--- src/rtl/vector_store_unit.sv ---
// vector_store_unit
// Drains one captured vector (LANES x LANE_W) into halfword-wide data memory as
// LANES sequential writes. A write is held stable until the memory acknowledges it.
// Every output comes straight from a register.
module vector_store_unit #(
  parameter int LANES  = 16,
  parameter int LANE_W = 16,
  parameter int ADDR_W = 16
) (
  input  logic                    clk,
  input  logic                    rst,
  input  logic                    st_valid,
  output logic                    st_ready,
  input  logic [LANES*LANE_W-1:0] st_data,
  input  logic [ADDR_W-1:0]       st_addr,
  output logic                    mem_wr_en,
  output logic [ADDR_W-1:0]       mem_addr,
  output logic [LANE_W-1:0]       mem_wdata,
  input  logic                    mem_ack,
  output logic                    busy,
  output logic                    done
);

  localparam int IDX_W = (LANES > 1) ? $clog2(LANES) : 1;
  localparam logic [IDX_W-1:0] LAST_IDX = IDX_W'(LANES - 1);

  typedef enum logic {IDLE, WRITE} state_t;

  state_t                  state, state_nxt;
  logic [IDX_W-1:0]        idx, idx_nxt, idx_inc;
  logic [LANES*LANE_W-1:0] vec, vec_nxt;
  logic [ADDR_W-1:0]       base, base_nxt;
  logic                    st_ready_nxt, mem_wr_en_nxt, busy_nxt, done_nxt;
  logic [ADDR_W-1:0]       mem_addr_nxt;
  logic [LANE_W-1:0]       mem_wdata_nxt;

  assign idx_inc = idx + 1'b1;

  // Next-state and next-output logic; outputs are precomputed so they can be registered
  always_comb begin
    state_nxt     = state;
    idx_nxt       = idx;
    vec_nxt       = vec;
    base_nxt      = base;
    st_ready_nxt  = st_ready;
    mem_wr_en_nxt = mem_wr_en;
    busy_nxt      = busy;
    done_nxt      = 1'b0;
    mem_addr_nxt  = mem_addr;
    mem_wdata_nxt = mem_wdata;
    case (state)
      IDLE: begin
        if (st_valid && st_ready) begin
          state_nxt     = WRITE;
          vec_nxt       = st_data;
          base_nxt      = st_addr;
          idx_nxt       = '0;
          st_ready_nxt  = 1'b0;
          busy_nxt      = 1'b1;
          mem_wr_en_nxt = 1'b1;
          mem_addr_nxt  = st_addr;
          mem_wdata_nxt = st_data[LANE_W-1:0];
        end
      end
      WRITE: begin
        // An ack only counts against a live request
        if (mem_ack && mem_wr_en) begin
          if (idx == LAST_IDX) begin
            state_nxt     = IDLE;
            mem_wr_en_nxt = 1'b0;
            busy_nxt      = 1'b0;
            st_ready_nxt  = 1'b1;
            done_nxt      = 1'b1;
          end else begin
            idx_nxt       = idx_inc;
            // Address arithmetic wraps modulo 2^ADDR_W by construction
            mem_addr_nxt  = base + ADDR_W'(idx_inc);
            mem_wdata_nxt = vec[idx_inc*LANE_W +: LANE_W];
          end
        end
      end
      default: state_nxt = IDLE;
    endcase
  end

  // State and output registers; reset aborts any in-flight store immediately
  always_ff @(posedge clk or posedge rst) begin
    if (rst) begin
      state     <= IDLE;
      idx       <= '0;
      vec       <= '0;
      base      <= '0;
      st_ready  <= 1'b1;
      mem_wr_en <= 1'b0;
      busy      <= 1'b0;
      done      <= 1'b0;
      mem_addr  <= '0;
      mem_wdata <= '0;
    end else begin
      state     <= state_nxt;
      idx       <= idx_nxt;
      vec       <= vec_nxt;
      base      <= base_nxt;
      st_ready  <= st_ready_nxt;
      mem_wr_en <= mem_wr_en_nxt;
      busy      <= busy_nxt;
      done      <= done_nxt;
      mem_addr  <= mem_addr_nxt;
      mem_wdata <= mem_wdata_nxt;
    end
  end

endmodule

--- config.mk ---
export PLATFORM = asap7
export DESIGN_NAME = vector_store_unit
export DESIGN_NICKNAME = d
export VERILOG_FILES = /design/src/rtl/vector_store_unit.sv
export SDC_FILE = /design/constraint.sdc
export NUM_CORES = 1
export LEC_CHECK = 0
export ABC_AREA = 1
export BUFFER_PORTS_ARGS = -buffer_cell BUFx2_ASAP7_75t_R
export CAP_MARGIN = 0
export CORE_UTILIZATION = 63
export CORNER = BC
export CTS_BUF_LIST = BUFx4_ASAP7_75t_R
export CTS_CLUSTER_SIZE = 28
export DETAILED_ROUTE_END_ITERATION = 6
export MAX_ROUTING_LAYER = M5
export PLACE_DENSITY = 0.87
export SKIP_CTS_REPAIR_TIMING = 1
export SYNTH_ARGS = -nofsm -noshare
export SYNTH_HDL_FRONTEND = slang
export SYNTH_SLANG_ARGS = --single-unit
export TNS_END_PERCENT = 5
--- constraint.sdc ---
# times in ps, capacitances in fF
create_clock -name clk -period 1660 [get_ports clk]
set_input_delay 332 -clock clk [delete_from_list [all_inputs] [get_ports clk]]
set_output_delay 332 -clock clk [all_outputs]
set_load 5 [all_outputs]
--- asap7_excerpts/config.mk ---
# Some lines of asap7/config.mk
# The design's config.mk overrides what is set with ?=.
export DONT_USE_CELLS          = *x1p*_ASAP7* *xp*_ASAP7*
export DONT_USE_CELLS          += SDF* ICG*
export IO_PLACER_H             ?= M4
export IO_PLACER_V             ?= M5
export MIN_ROUTING_LAYER       ?= M2
export MIN_CLK_ROUTING_LAYER   ?= M4
export MAX_ROUTING_LAYER       ?= M7
--- asap7_excerpts/tech.lef ---
# Some lines of asap7/lef/asap7_tech_1x_201209.lef
LAYER M1
  TYPE ROUTING ;
  DIRECTION VERTICAL ;
  PITCH 0.036 ;
  WIDTH 0.018 ;
END M1
LAYER M2
  TYPE ROUTING ;
  DIRECTION HORIZONTAL ;
  WIDTH 0.018 ;
  PITCH 0.045 0.036 ;
END M2
LAYER M3
  TYPE ROUTING ;
  DIRECTION VERTICAL ;
  PITCH 0.036 ;
  WIDTH 0.018 ;
END M3
LAYER M4
  TYPE ROUTING ;
  DIRECTION HORIZONTAL ;
  PITCH 0.048 ;
  WIDTH 0.024 ;
END M4
LAYER M5
  TYPE ROUTING ;
  DIRECTION VERTICAL ;
  PITCH 0.048 ;
  WIDTH 0.024 ;
END M5
LAYER M6
  TYPE ROUTING ;
  DIRECTION HORIZONTAL ;
  PITCH 0.064 ;
  WIDTH 0.032 ;
END M6
LAYER M7
  TYPE ROUTING ;
  DIRECTION VERTICAL ;
  PITCH 0.064 ;
  WIDTH 0.032 ;
  TYPE ROUTING ;
  DIRECTION VERTICAL ;
END M7
# Some lines of asap7/lef/asap7sc7p5t_28_R_1x_220121a.lef
SITE asap7sc7p5t
  CLASS CORE ;
  SIZE 0.054 BY 0.270 ;
END asap7sc7p5t
--- asap7_excerpts/setRC.tcl ---
# Some lines of asap7/setRC.tcl
# kohm/um and fF/um, for estimates until the routed wires are extracted.
set_layer_rc -layer M2 -resistance 4.62311E-02 -capacitance 1.84542E-01
set_layer_rc -layer M3 -resistance 3.63251E-02 -capacitance 1.53955E-01
set_layer_rc -layer M4 -resistance 2.03083E-02 -capacitance 1.89434E-01
set_layer_rc -layer M5 -resistance 1.93005E-02 -capacitance 1.71593E-01
set_layer_rc -layer M6 -resistance 1.18619E-02 -capacitance 1.76146E-01
set_layer_rc -layer M7 -resistance 1.25311E-02 -capacitance 1.47030E-01
set_wire_rc -signal -resistance 3.23151E-02 -capacitance 1.73323E-01
set_wire_rc -clock -resistance 5.13971E-02 -capacitance 1.44549E-01
--- asap7_excerpts/cells.lib ---
/* Parts of the Liberty data used for synthesis and timing (excerpt, values as in the source).
   Cells: for some kinds of gate, the type with the most instances after synthesis (run 1). It also
   covers part of the worst setup path after layout (run 1). Some of that path's arcs have their
   delay table, with only the index points near the path's slews and loads. Where several tables fit
   an arc's edges, the slowest sets its delay; tables that set no delay on this path are left out.
   The other tables are samples, cut to their first index points. Units and nominal conditions, the
   same in each file, are given once. Other cells, attributes and tables are omitted. */
/* asap7/lib/NLDM/asap7sc7p5t_AO_RVT_FF_nldm_211120.lib.gz */
library (asap7sc7p5t_AO_RVT_FF_nldm_211120) {
  delay_model : table_lookup;
  capacitive_load_unit (1,ff);
  leakage_power_unit : "1pW";
  time_unit : "1ps";
  voltage_unit : "1V";
  nom_temperature : 0;
  nom_voltage : 0.77;
  operating_conditions (PVT_0P77V_0C) {
    process : 1;
    temperature : 0;
    voltage : 0.77;
  }
  cell (AO21x1_ASAP7_75t_R) {
    area : 0.08748;
    leakage_power () {
      value : 82.0151;
    }
    pin (Y) {
      direction : output;
      function : "(A1 * A2) + (B)";
    }
    pin (A1) {
      direction : input;
      capacitance : 0.620008;
    }
    pin (A2) {
      direction : input;
      capacitance : 0.634173;
    }
    pin (B) {
      direction : input;
      capacitance : 0.634463;
    }
  }
}
/* asap7/lib/NLDM/asap7sc7p5t_INVBUF_RVT_FF_nldm_220122.lib.gz */
library (asap7sc7p5t_INVBUF_RVT_FF_nldm_211120) {
  lu_table_template (delay_template_7x7_x1) {
    variable_1 : input_net_transition;
    variable_2 : total_output_net_capacitance;
  }
  cell (BUFx2_ASAP7_75t_R) {
    area : 0.0729;
    pin (Y) {
      direction : output;
      function : "A";
      timing () {
        related_pin : "A";
        timing_sense : positive_unate;
        timing_type : combinational;
        cell_rise (delay_template_7x7_x1) {
          index_1 ("5, 10");
          index_2 ("1.44, 2.88");
          values ( \
            "12.833, 15.1458", \
            "14.375, 16.6819" \
          );
        }
      }
    }
    pin (A) {
      direction : input;
      capacitance : 0.577042;
    }
  }
  cell (INVx1_ASAP7_75t_R) {
    area : 0.04374;
    pin (Y) {
      direction : output;
      function : "!A";
      timing () {
        related_pin : "A";
        timing_sense : negative_unate;
        timing_type : combinational;
        cell_rise (delay_template_7x7_x1) {
          index_1 ("160, 320");
          index_2 ("11.52, 23.04");
          values ( \
            "80.5968, 117.616", \
            "109.691, 159.007" \
          );
        }
      }
    }
    pin (A) {
      direction : input;
      capacitance : 0.683716;
    }
  }
}
/* asap7/lib/NLDM/asap7sc7p5t_OA_RVT_FF_nldm_211120.lib.gz */
library (asap7sc7p5t_OA_RVT_FF_nldm_211120) {
  lu_table_template (delay_template_7x7_x1) {
    variable_1 : input_net_transition;
    variable_2 : total_output_net_capacitance;
  }
  cell (OAI21x1_ASAP7_75t_R) {
    area : 0.11664;
    pin (Y) {
      direction : output;
      function : "(!A1 * !A2) + (!B)";
      timing () {
        related_pin : "B";
        timing_sense : negative_unate;
        timing_type : combinational;
        when : "(!A1 * A2)";
        cell_fall (delay_template_7x7_x1) {
          index_1 ("10, 20, 40");
          index_2 ("0.72, 1.44");
          values ( \
            "7.78411, 9.36725", \
            "9.66994, 11.7389", \
            "12.1052, 14.8063" \
          );
        }
      }
    }
    pin (A1) {
      direction : input;
      capacitance : 1.23921;
    }
    pin (A2) {
      direction : input;
      capacitance : 1.07892;
    }
    pin (B) {
      direction : input;
      capacitance : 1.37889;
    }
  }
}
/* asap7/lib/NLDM/asap7sc7p5t_SIMPLE_RVT_FF_nldm_211120.lib.gz */
library (asap7sc7p5t_SIMPLE_RVT_FF_nldm_250407) {
  lu_table_template (delay_template_7x7) {
    variable_1 : input_net_transition;
    variable_2 : total_output_net_capacitance;
  }
  power_lut_template (power_template_7x7) {
    variable_1 : input_transition_time;
    variable_2 : total_output_net_capacitance;
  }
  cell (AND3x4_ASAP7_75t_R) {
    area : 0.20412;
    pin (Y) {
      direction : output;
      function : "(A * B * C)";
      timing () {
        related_pin : "C";
        timing_sense : positive_unate;
        timing_type : combinational;
        cell_rise (delay_template_7x7) {
          index_1 ("5, 10");
          index_2 ("23.04, 46.08, 92.16, 184.32");
          values ( \
            "37.1384, 52.9145, 83.7348, 145.114", \
            "37.9945, 53.7743, 84.599, 145.985" \
          );
        }
      }
    }
    pin (A) {
      direction : input;
      capacitance : 1.08526;
    }
    pin (B) {
      direction : input;
      capacitance : 1.04071;
    }
    pin (C) {
      direction : input;
      capacitance : 1.07619;
    }
  }
  cell (NAND2x1_ASAP7_75t_R) {
    area : 0.08748;
    pin (Y) {
      direction : output;
      function : "(!A) + (!B)";
      timing () {
        related_pin : "B";
        timing_sense : negative_unate;
        timing_type : combinational;
        cell_rise (delay_template_7x7) {
          index_1 ("10, 20");
          index_2 ("0.72, 1.44");
          values ( \
            "7.80387, 9.91639", \
            "10.0462, 12.84" \
          );
        }
      }
    }
    pin (A) {
      direction : input;
      capacitance : 1.07898;
    }
    pin (B) {
      direction : input;
      capacitance : 1.08055;
    }
  }
  cell (NOR2x1_ASAP7_75t_R) {
    area : 0.08748;
    cell_leakage_power : 45.8729;
    leakage_power () {
      value : 45.8729;
    }
    pin (Y) {
      direction : output;
      function : "(!A * !B)";
      internal_power () {
        related_pin : "B";
        rise_power (power_template_7x7) {
          index_1 ("5, 10");
          index_2 ("0.72, 1.44");
          values ( \
            "0.582777, 0.596245", \
            "0.567803, 0.578972" \
          );
        }
      }
    }
    pin (A) {
      direction : input;
      capacitance : 1.08944;
    }
    pin (B) {
      direction : input;
      capacitance : 1.10419;
    }
  }
}
/* asap7/lib/NLDM/asap7sc7p5t_SEQ_RVT_FF_nldm_220123.lib */
library (asap7sc7p5t_SEQ_RVT_FF_nldm_220123) {
  power_lut_template (passive_power_template_7x1) {
    variable_1 : input_transition_time;
  }
  cell (DFFASRHQNx1_ASAP7_75t_R) {
    area : 0.37908;
    leakage_power () {
      value : 190.671;
    }
    pin (QN) {
      direction : output;
      function : "IQN";
    }
    pin (CLK) {
      direction : input;
      capacitance : 0.503152;
      internal_power () {
        when : "(!D * !RESETN * !SETN * !QN)";
        rise_power (passive_power_template_7x1) {
          index_1 ("5, 10");
          values ( \
            "0.3345, 0.32966" \
          );
        }
      }
    }
    pin (D) {
      direction : input;
      capacitance : 0.623429;
    }
    pin (RESETN) {
      direction : input;
      capacitance : 0.802909;
    }
    pin (SETN) {
      direction : input;
      capacitance : 1.16446;
    }
    ff (IQN,IQNN) {
      clear : "!SETN";
      clocked_on : "CLK";
      next_state : "!D";
      preset : "!RESETN";
    }
  }
}
# Yosys cells after proc, flatten, opt, wreduce, memory -nomap -nowiden

Cells that the tools add are included.

Bits in registers: 312
Output and inout bits: 36
Word-level logic and storage cells: 50

$add $sub $neg: 2
Equal/unequal tests: 5
Shift-type cells: 1
Multiplexer cells: 27
Bitwise operators: 1
Reductions and logical operators: 5

Operators by type and width:

| operator            | number |
|---|---|
| $shiftx 256x9->16   | 1 |
| $mux 16             | 6 |
| $pmux 16 s2         | 2 |
| $add 16x4->16       | 1 |
| $mux 1              | 12 |
| $mux 4              | 3 |
| $pmux 4 s2          | 1 |
| $pmux 1 s2          | 3 |
| $reduce_and 3->1    | 2 |
| $add 4x1->4 const B | 1 |
| $eq 4x4->1 const B  | 1 |
| $ne 2x1->1 const B  | 2 |
| $ne 2x2->1 const B  | 2 |
| $logic_and 1x1->1   | 2 |
| $reduce_and 2->1    | 1 |
| $not 1->1           | 1 |

# Depth between registers and ports, before layout

Gate-level depths: netlist (run 1).

Word-level depth: 5
Depth in mapped cells: 15

# Least setup slack after synthesis (run 1)

OpenSTA, ideal clock, no wires.

Path type: input-to-reg
Start: input mem_ack
End: register mem_wdata[0]
Setup time: 15.3 ps
Arrival time: 456.3 ps
Path slack: 1188.4 ps
Stages: 7
Path buffers: 3
Cells stage by stage: AND3x1 AND2x2 NOR2x1 BUFx3 BUFx4f BUFx6f AOI22x1

Cells in the longest elaborated chain, start to end: 3

Ends and longest elaborated chain:

| element                    | RTL line | text |
|---|---|---|
| start, declared            | 19       | `input logic mem_ack,` |
| $logic_and 1x1->1          | 67       | `if (mem_ack && mem_wr_en) begin` |
| $ne 2x1->1 (no line)       | --       |  |
| $reduce_and 3->1 (no line) | --       |  |
| end signal, assigned       | 109      | `mem_wdata <= mem_wdata_nxt;` |
| end, declared              | 18       | `output logic [LANE_W-1:0] mem_wdata,` |

No other way between the ends.
A chain may end at the register's enable or synchronous reset.

# Worst setup path after layout (run 1)

Start: input st_valid
End: register mem_addr[11]

Cells in the longest elaborated chain, start to end: 3

Ends and longest elaborated chain:

| element                    | RTL line | text |
|---|---|---|
| start, declared            | 12       | `input logic st_valid,` |
| $logic_and 1x1->1          | 53       | `if (st_valid && st_ready) begin` |
| $ne 2x2->1 (no line)       | --       |  |
| $reduce_and 3->1 (no line) | --       |  |
| end signal, assigned       | 108      | `mem_addr <= mem_addr_nxt;` |
| end, declared              | 17       | `output logic [ADDR_W-1:0] mem_addr,` |

No other way between the ends.

# Cells and area after synthesis (run 1), for the excerpt's cell types

Cells by type:

| library cell     | number | area (um^2) |
|---|---|---|
| NOR2x1           | 351    | 30.705 |
| AO21x1           | 332    | 29.043 |
| DFFASRHQNx1      | 312    | 118.273 |
| BUFx2            | 102    | 7.436 |
| INVx1            | 63     | 2.756 |
| OAI21x1          | 61     | 7.115 |
| NAND2x1          | 39     | 3.412 |
| other types (28) | 285    | 36.771 |
| total            | 1545   | 235.511 |

# Slew, load and delay along the final worst setup path (run 1)

Extracted parasitics: loads include the wires, and delays are computed at the effective capacitance, not at the whole load.

Path type: input-to-reg
Arrival at the input port: 332.0 ps

Arc by arc:

| library cell | pins   | edges        | input wire delay (ps) | input slew (ps) | fanout | output load (fF) | arc delay (ps) |
|---|---|---|---|---|---|---|---|
| BUFx2        | A to Y | rise to rise | 0.0                   | 0.1             | 2      | 1.86             | 12.0 |
| AND3x4       | C to Y | rise to rise | 0.1                   | 8.8             | 75     | 79.59            | 64.6 |
| NOR2x2       | A to Y | rise to fall | 12.0                  | 144.0           | 56     | 68.84            | 124.9 |
| INVx1        | A to Y | fall to rise | 11.5                  | 210.7           | 12     | 13.67            | 96.2 |
| OA21x2       | B to Y | rise to rise | 3.3                   | 129.7           | 1      | 1.55             | 29.2 |
| OAI21x1      | B to Y | rise to fall | 0.1                   | 12.5            | 1      | 1.37             | 9.7 |
| NAND2x1      | B to Y | fall to rise | 0.2                   | 13.6            | 1      | 0.71             | 8.6 |

Arrival time: 704.4 ps
Required time: 1717.5 ps
Path slack: 1013.1 ps

==> results of run 1 <==
[kinds of logic (layout without fill, tap and decap cells)]
logic type	count (synthesis)	in the layout	share of synthesized area, %
buf+inv	186	478	5.17
fa+ha+maj	2	2	0.173
other cells	1	312	0.0186
xor+xnor	6	6	0.415
simple gates	428	428	16.4
compound gates	610	610	27.6
flops	312	312	50.2
[final timing paths]
check	slack, ps	cells past startpoint	to
max in group asynchronous	1213	3	vec[82]$_DFFE_PP0P_
setup / recovery	1013	7	mem_addr[11]$_DFFE_PP0P_
setup reg to reg	1099	10	mem_wdata[3]$_DFFE_PP0P_
min in group asynchronous	275	2	vec[232]$_DFFE_PP0P_
hold / removal	39	1	st_ready$_DFFE_PP1P_
hold reg to reg	39	1	st_ready$_DFFE_PP1P_
[sequential cells by signal, summed over array words and instances, names as in the netlist]
name,cells
mem_wdata,16
done,1
idx,4
mem_addr,16
state,1
busy,1
base,16
vec,256
st_ready,1
[area by class of cell]
cell class / instances / area [um2] / area share (%)
clock buffer: 70 / 7.14 / 2.58
clock inverter: 17 / 0.991 / 0.359
inverter: 69 / 3.19 / 1.15
multi-input combinational: 1046 / 105 / 38.0
sequential: 312 / 118 / 42.8
tap: 142 / 4.14 / 1.50
tie: 312 / 13.6 / 4.94
timing repair buffer: 322 / 23.9 / 8.65
[per-stage QoR]
step                utilization (%)  power, mW  cell area [um2]
detailed placement             72.6       1.46              268
CTS                            74.8       1.66              277
floorplan                         -       1.35              249
global route                   74.8       1.72              277
global placement               72.6       1.45              268
finish                         74.8       1.67              277
[cells in the mapped netlist, drive strengths merged]
library cell	count
OA21	26
OR2	1
AO21	332
AOI22	21
OAI21	61
OAI22	56
XOR2	5
XNOR2	1
NAND3	8
AO32	2
AND3	6
AOI211	16
DFFASRHQN	312
AO22	15
AOI21	64
AND4	1
BUF	117
AND2	17
AOI221	1
NOR2	353
OA22	16
NAND2	42
INV	69
FA	2
TIEHI	1
[metal layers]
layer | global-route usage [%] | part of all wire, % | up-vias
M1 | - | - | 6057
M2 | 34.0 | 32 | 9063
M3 | 28.0 | 48 | 1392
M4 | 4.15 | 15 | 274
M5 | 4.64 | 4.9 | 0
M6 | - | 0 | 0
M7 | - | 0 | -
[power by group through the flow]
stage               Clock, mW  Sequential (mW)  Combinational (mW)
floorplan                   0            0.636               0.710
CTS                     0.206            0.636               0.821
global placement            0            0.639               0.809
global route            0.217            0.645               0.859
detailed placement          0            0.641               0.818
finish                  0.206            0.637               0.827
==> reports/results.txt, run 1 <==
WP data arrival: 704 ps
DRT Pass-1 Iters: 4
num ports: 312
area leader, netlist: DFFASRHQNx1
post-synth top area share: 50.2%
drt drc: 0
Inserted Diodes: 0
routed length on M2: 1.76 mm
outcome: complete, but fails checks
hold_sp: st_ready$_DFFE_PP1P_
routed vias/inst: 7.33
drt initial violations: 596
worst rel slew slack: -0.176%
maxcap violations: 0
Post-Synthesis Cell Area: 236 um2
DR WL/cell: 2.37 um
final hold slack: 39.1 ps
pre-CTS setup slack: 953 ps
H-Tree Depth: 2
row count: 71
wire length on M3: 2.61 mm
Required @ worst endpoint: 1717 ps
sequential element share of the synthesized area: 50.2%
first-pass GRT wire length: 8.33 mm
Die X: 21.3 um
total CTS buffers: 53
DRT antenna net count: 0
Worst Path Buf+Inv: 2
Finished Layout Cells: 2290
final worst slack: 1013 ps
Sw Share: 40.3%
Pleak: 118 nW
FMAX: 1550 MHz
grt total ovfl: 0
failing checks: max-slew violations
filler cell count: 1913
worst min path class: reg -> reg
Final min period: 647 ps
final period utilization: 39.0%
Clock Tree Root: BUFx4
Yosys cell types: 35
Max Clock Skew: 5.70 ps
power share of the combinational group: 49.5%
crit-path max cell delay: 125 ps
final setup vio count: 0
Slowest-stage cell, CP: NOR2x2
CTS tree: built
VDD IR max: 1.81 mV
syn avg cell area: 0.152 um2
PortBufs: 311
most frequent cells in the layout: NOR2x1, AO21x1, DFFASRHQNx1, TIEHIx1, BUFx2
via count: 16800
Max FO, Critical Path: 75
final hold viol count: 0
GPL Wtd Cong: 0.645
Tightest Pin Transition: 321 ps
RSZ-0062 raised after global routing: no
fraction of layout cells with a size suffix above 1: 22.8%
Area Overhead vs Synth: 17.4%
worst setup path class: in -> reg
PwrDens: 6040 nW/um2
Vert. Die Dim: 21.3 um
Bufs on Longest Clock Path: 3
Die ar.: 455 um2
crit path from: st_valid
total routed wirelength: 5.43 mm
FF+latch count, synth: 312
TNS Setup: 0 ps
Internal: 0.997 mW
Sink Count: 312
RR Startpoint: idx[1]$_DFFE_PP0P_
commonest non-fill, non-tap cell in the layout: NOR2x1
placed cells: 2203
Seq pwr share: 38.2%
vias in the first global route: 15700
top cell family by delay on the critical path: simple AND/OR/NAND/NOR gates
Final Max Slew Viols: 4
clock slew at reported path FFs: 13 ps
DP HPWL: 3.83 mm
DR WL M4: 796 um
critical path capture point type: register
GRT Total Usage: 18.7%
critical path launch point type: primary input
largest net degree at the start of global routing: 138
Synth Instances: 1545
Initial Util: 63.7%
Clock Latency Late Sink: 75 ps
core box area: 370 um2
CP Cell Sequence: BUFx2 -> AND3x4 -> NOR2x2 -> INVx1 -> OA21x2 -> OAI21x1 -> NAND2x1
yosys synthesis warning count: 1
Clk pwr share: 12.3%
Synth area leaders: DFFASRHQNx1, NOR2x1, AO21x1
Net Sw Power: 0.673 mW
Nets: 2394
No activity file was read; power rests on OpenSTA's default activity.
==> inputs of run 2 (changes only) <==
--- a/config.mk
+++ b/config.mk
@@ -8,13 +8,13 @@
 export ABC_AREA = 1
 export BUFFER_PORTS_ARGS = -buffer_cell BUFx2_ASAP7_75t_R
 export CAP_MARGIN = 0
-export CORE_UTILIZATION = 63
+export CORE_UTILIZATION = 53
 export CORNER = BC
 export CTS_BUF_LIST = BUFx4_ASAP7_75t_R
 export CTS_CLUSTER_SIZE = 28
 export DETAILED_ROUTE_END_ITERATION = 6
 export MAX_ROUTING_LAYER = M5
-export PLACE_DENSITY = 0.87
+export PLACE_DENSITY = 0.78
 export SKIP_CTS_REPAIR_TIMING = 1
 export SYNTH_ARGS = -nofsm -noshare
 export SYNTH_HDL_FRONTEND = slang
==> constraint.sdc (replaced) <==
# times in ps, capacitances in fF
create_clock -name clk -period 530 [get_ports clk]
set_input_delay 106 -clock clk [delete_from_list [all_inputs] [get_ports clk]]
set_output_delay 106 -clock clk [all_outputs]
set_load 5 [all_outputs]
==> reports/results.txt, run 2 (same netlist as run 1, synthesis figures left out) <==
Initial Util: 53.9% (-9.8 points)
crit-path max cell delay: 79 ps (-46 ps)
Slowest-stage cell, CP: DFFASRHQNx1
WP data arrival: 463 ps (-241 ps)
final hold viol count: 0 (unchanged)
TNS Setup: 0 ps (unchanged)
drt initial violations: 594 (-0.34%)
largest net degree at the start of global routing: 110 (-20%)
core box area: 437 um2 (+18%)
Required @ worst endpoint: 590 ps (-1127 ps)
GRT busiest layer: M2
PortBufs: 311 (unchanged)
FMAX: 2480 MHz
num ports: 312 (unchanged)
Nets: 2405 (+0.46%)
total power: 5.26 mW (+220%)
Final min period: 403 ps
Inserted Diodes: 0 (unchanged)
outcome: completed
Tightest Pin Transition: 266 ps (-54.1 ps)
CP Cell Sequence: BUFx3 -> NAND2x2 -> INVx1 -> NOR2x2 -> INVx3 -> FAx1 -> INVx1 -> FAx1 -> INVx1 -> OAI21x1 -> NAND3x1 -> OAI21x1 -> OAI21x1 -> NAND2x1
CTS tree: built
filler cell count: 2345 (+23%)
total CTS buffers: 53 (unchanged)
RSZ-0062 raised after global routing: no
worst setup path class: reg -> reg
routed length on M2: 2.06 mm (+17%)
final worst slack: 127 ps (-886 ps)
routed vias/inst: 7.33 (about the same)
Pleak: 120 nW (+1.3%)
M3 usage: 25.1% (-3.0 points)
Reg2Reg Depth: 14 (+4)
Area Overhead vs Synth: 18.3%
vias in the first global route: 15500 (-1.5%)
Design Area, Final: 279 um2 (+0.72%)
PwrDens: 18900 nW/um2 (+210%)
Die ar.: 533 um2 (+17%)
commonest non-fill, non-tap cell in the layout: NOR2x1
clock slew at reported path FFs: 14 ps (about the same)
row count: 77 (+8.5%)
total routed wirelength: 5.80 mm (+6.8%)
final hold slack: 32.3 ps (-6.79 ps)
GRT Total Usage: 16.9% (-1.7 points)
final setup vio count: 0 (unchanged)
M4 usage: 3.56% (-0.59 points)
top cell family by delay on the critical path: buffers and inverters
Sink Count: 312 (unchanged)
VDD IR max: 6.02 mV (+230%)
drt drc: 0 (unchanged)
Stages on worst setup path: 14 (+7)
DP HPWL: 4.20 mm (+9.9%)
Worst Path Buf+Inv: 5 (+3)
area of the multi-input gates: 105 um2 (unchanged)
via count: 17000 (+1.2%)
critical path launch point type: register
Reg area: 118 um2 (unchanged)
Max Clock Skew: 5.36 ps (-0.339 ps)
worst rel slew slack: 16.7% (+17 points)
DRT Pass-1 Iters: 4 (unchanged)
wire length on M3: 2.74 mm (+5.1%)
maxcap violations: 0 (unchanged)
GPL Wtd Cong: 0.663 (+2.8%)
max reg flops: 256 (unchanged)
Final Max Slew Viols: 0 (-4)
critical path capture point type: register
Die X: 23.1 um (+8.2%)
DR WL/cell: 2.50 um (+5.5%)
Vert. Die Dim: 23.1 um (+8.2%)
Max FO, Critical Path: 18 (-76%)
pre-CTS setup slack: 137 ps (-817 ps)
M2 Use GR: 31.2% (-2.7 points)
final period utilization: 76.1%
Clock Latency Late Sink: 76 ps (about the same)
H-Tree Depth: 2 (unchanged)
fraction of layout cells with a size suffix above 1: 23.3% (+0.54 points)
first-pass GRT wire length: 8.76 mm (+5.2%)
DRT antenna net count: 0 (unchanged)
most frequent cells in the layout: NOR2x1, AO21x1, DFFASRHQNx1, TIEHIx1, BUFx2
DR WL M4: 702 um (-12%)
Clock Tree Root: BUFx4
Placed Area: 270 um2 (+0.53%)
grt total ovfl: 0 (unchanged)
worst min path class: in -> async
Bufs on Longest Clock Path: 3 (unchanged)
largest reg by FF count: vec
## run 2: cell count changes in the layout (fill, tap and decap cells not counted)
| cell | change |
|---|---|
| BUFx3 | +10 |
| BUFx4 | +8 |
| BUFx6f | +1 |
| INVx2 | -4 |
| INVx3 | -1 |
| INVx6 | +1 |
## run 2: final timing paths
| check | from | end | slack, ps |
|---|---|---|---|
| worst max-delay path | idx[0]$_DFFE_PP0P_ | mem_addr[7]$_DFFE_PP0P_ | 127 |
| worst min-delay path | rst | vec[245]$_DFFE_PP0P_ | 32 |
| worst max register to register | idx[0]$_DFFE_PP0P_ | mem_addr[7]$_DFFE_PP0P_ | 127 |
| worst min register to register | st_ready$_DFFE_PP1P_ | st_ready$_DFFE_PP1P_ | 40 |
| max in group asynchronous | rst | vec[66]$_DFFE_PP0P_ | 334 |
| min in group clk | st_ready$_DFFE_PP1P_ | st_ready$_DFFE_PP1P_ | 40 |
## run 2: power breakdown
group / leakage [nW] / internal (mW) / switching (mW)
sequential: 36.8 / 1.59 / 0.421
combinational: 76.9 / 1.20 / 1.37
clock: 6.36 / 0.353 / 0.328
total: 120 / 3.14 / 2.12
## run 2: worst register-to-register path, stage delays in order (launching register included)
cell	delay, ps
DFFASRHQNx1	79
BUFx3	44
NAND2x2	22
INVx1	18
NOR2x2	20
INVx3	26
FAx1	52
INVx1	18
FAx1	21
INVx1	18
OAI21x1	25
NAND3x1	15
OAI21x1	13
OAI21x1	10
NAND2x1	8
## run 2: routing by layer
| layer | part of all wire (%) | up-vias |
|---|---|---|
| M2 | 35 | 9357 |
| M4 | 12 | 276 |
| M5 | 5.2 | 0 |
| M7 | 0 | - |
| M6 | 0 | 0 |
| M1 | - | 6082 |
| M3 | 47 | 1269 |
## run 2: cell type report
cell class | count | area share (%)
Tap cell | 154 | 1.61
Clock buffer | 78 | 2.86
Inverter | 69 | 1.16
Sequential cell | 312 | 42.5
Timing Repair Buffer | 333 | 8.96
Tie cell | 312 | 4.90
Multi-Input combinational cell | 1046 | 37.8
Clock inverter | 13 | 0.272
## run 2: per-stage QoR
| stage | std cells | util (%) |
|---|---|---|
| finish | 2317 | 63.8 |
| global route | 2317 | 63.8 |
| detailed placement | 2226 | 61.8 |
| floorplan | 1856 | - |
| CTS | 2317 | 63.8 |
| global placement | 2226 | 61.8 |
==> inputs of run 3 (changes only) <==
==> constraint.sdc (replaced) <==
# times in ps, capacitances in fF
create_clock -name clk -period 324 [get_ports clk]
set_input_delay 64.8 -clock clk [delete_from_list [all_inputs] [get_ports clk]]
set_output_delay 64.8 -clock clk [all_outputs]
set_load 5 [all_outputs]
==> reports/results.txt, run 3 (same netlist as run 1, synthesis figures left out) <==
outcome: complete, but fails checks
failing checks: max-slew violations, negative setup slack
Clock Tree Root: BUFx4
Design Area, Final: 300 um2 (+7.7%)
area of the multi-input gates: 105 um2 (unchanged)
pre-CTS setup slack: 30.7 ps (-106 ps)
GRT Total Usage: 16.9% (-0.023 points)
PwrDens: 29200 nW/um2 (+54%)
Finished Layout Cells: 2600 (+12%)
core box area: 437 um2 (unchanged)
row count: 77 (unchanged)
FMAX: 2960 MHz (+19%)
DRT Pass-1 Iters: 4 (unchanged)
Clock Latency Late Sink: 76 ps (about the same)
first-pass GRT wire length: 8.75 mm (-0.11%)
final hold viol count: 0 (unchanged)
critical path launch point type: register
worst setup path class: reg -> reg
WP data arrival: 396 ps (-67 ps)
vias in the first global route: 15600 (+0.82%)
Vert. Die Dim: 23.1 um (unchanged)
VDD IR max: 9.38 mV (+56%)
final worst slack: -13.7 ps (-140 ps)
R2R setup slack: -14 ps (-140 ps)
drt initial violations: 507 (-15%)
largest reg by FF count: vec
Max Clock Skew: 5.15 ps (-0.212 ps)
routed vias/inst: 7.03 (-4.2%)
largest net degree at the start of global routing: 94 (-15%)
maxcap violations: 0 (unchanged)
CTS tree: built
RSZ-0062 raised after global routing: no
Required @ worst endpoint: 383 ps (-208 ps)
Max FO, Critical Path: 90 (+72)
num ports: 312 (unchanged)
Nets: 2688 (+12%)
total CTS buffers: 53 (unchanged)
DR WL/cell: 2.37 um (-5.4%)
worst rel slew slack: -8.92% (-26 points)
commonest non-fill, non-tap cell in the layout: BUFx2
Sink Count: 312 (unchanged)
final setup vio count: 14 (+14)
Initial Util: 53.9% (unchanged)
DP HPWL: 4.24 mm (+0.74%)
post-layout util: 68.7% (+4.9 points)
most frequent cells in the layout: BUFx2, NOR2x1, AO21x1, DFFASRHQNx1, TIEHIx1
drt drc: 0 (unchanged)
DRT antenna net count: 0 (unchanged)
GPL Wtd Cong: 0.674 (+1.6%)
critical path capture point type: register
H-Tree Depth: 2 (unchanged)
filler cell count: 2109 (-10%)
clock slew at reported path FFs: 14 ps (about the same)
hold_sp: st_addr[8]
R2R Path End: mem_wdata[2]$_DFFE_PP0P_
Reg area: 118 um2 (unchanged)
via count: 18300 (+7.5%)
fraction of layout cells with a size suffix above 1: 32.2% (+8.9 points)
PortBufs: 311 (unchanged)
Placed Area: 272 um2 (+0.78%)
Bufs on Longest Clock Path: 3 (unchanged)
worst min path class: in -> reg
capture point of the worst path: mem_wdata[2]$_DFFE_PP0P_
final period utilization: 104% (+28 points)
Final Max Slew Viols: 29 (+29)
Reg2Reg Depth: 7 (-7)
total power: 8.75 mW (+66%)
Inserted Diodes: 0 (unchanged)
Pleak: 134 nW (+12%)
crit path from: idx[0]$_DFFE_PP0P_
placed cells: 2244 (+0.81%)
Tightest Pin Transition: 349 ps (+82.1 ps)
Die X: 23.1 um (unchanged)
total routed wirelength: 6.16 mm (+6.2%)
grt total ovfl: 0 (unchanged)
Die ar.: 533 um2 (unchanged)
max reg flops: 256 (unchanged)
RR Startpoint: idx[0]$_DFFE_PP0P_
Final min period: 338 ps (-65.6 ps)
Area Overhead vs Synth: 27.4%
==> run 3: worst min path at each step <==
stage | cells after the start | to | slack (ps)
6_report | 2 | base[8]$_DFFE_PP0P_ | 6
5_1_grt | 2 | vec[44]$_DFFE_PP0P_ | 0.2
3_3_place_gp | 1 | st_ready$_DFFE_PP1P_ | 38
3_5_place_dp | 1 | st_ready$_DFFE_PP1P_ | 38
4_1_cts | 2 | vec[245]$_DFFE_PP0P_ | -5
2_1_floorplan | 1 | st_ready$_DFFE_PP1P_ | 37
==> run 3: per-stage QoR <==
| stage | setup TNS [ps] | hold slack, ps |
|---|---|---|
| 3_3_place_gp | 0 | 38.1 |
| 2_1_floorplan | 0 | 37.0 |
| 4_1_cts | 0 | -4.94 |
| 3_5_place_dp | 0 | 38.2 |
| 5_1_grt | 0 | 0.151 |
| 6_report | -97.9 | 6.36 |
==> run 3: final cells by class <==
class	count	area share, %
Tap cell	154	1.50
Tie cell	312	4.55
Clock buffer	80	2.72
Clock inverter	11	0.219
Inverter	69	1.08
Timing Repair Buffer	616	15.5
Multi-Input combinational cell	1046	35.1
Sequential cell	312	39.4
==> run 3: critical path, stage by stage, from the launching register on <==
cell	delay [ps]
DFFASRHQNx1	64
NAND2x2	11
BUFx6f	23
OA22x2	59
AO21x1	22
AOI21x1	11
OAI21x1	10
AOI22x1	15
==> run 3: power by group <==
group | switching [mW] | internal, mW
registers | 0.679 | 2.60
clock network | 0.537 | 0.591
logic | 2.30 | 2.04
==> run 3: metal layers <==
layer / GRT usage [%] / wire [um]
M3: 26.1 / 3110
M5: 3.78 / 282
M6: - / 0
M7: - / 0
M4: 3.35 / 701
M2: 30.7 / 2070
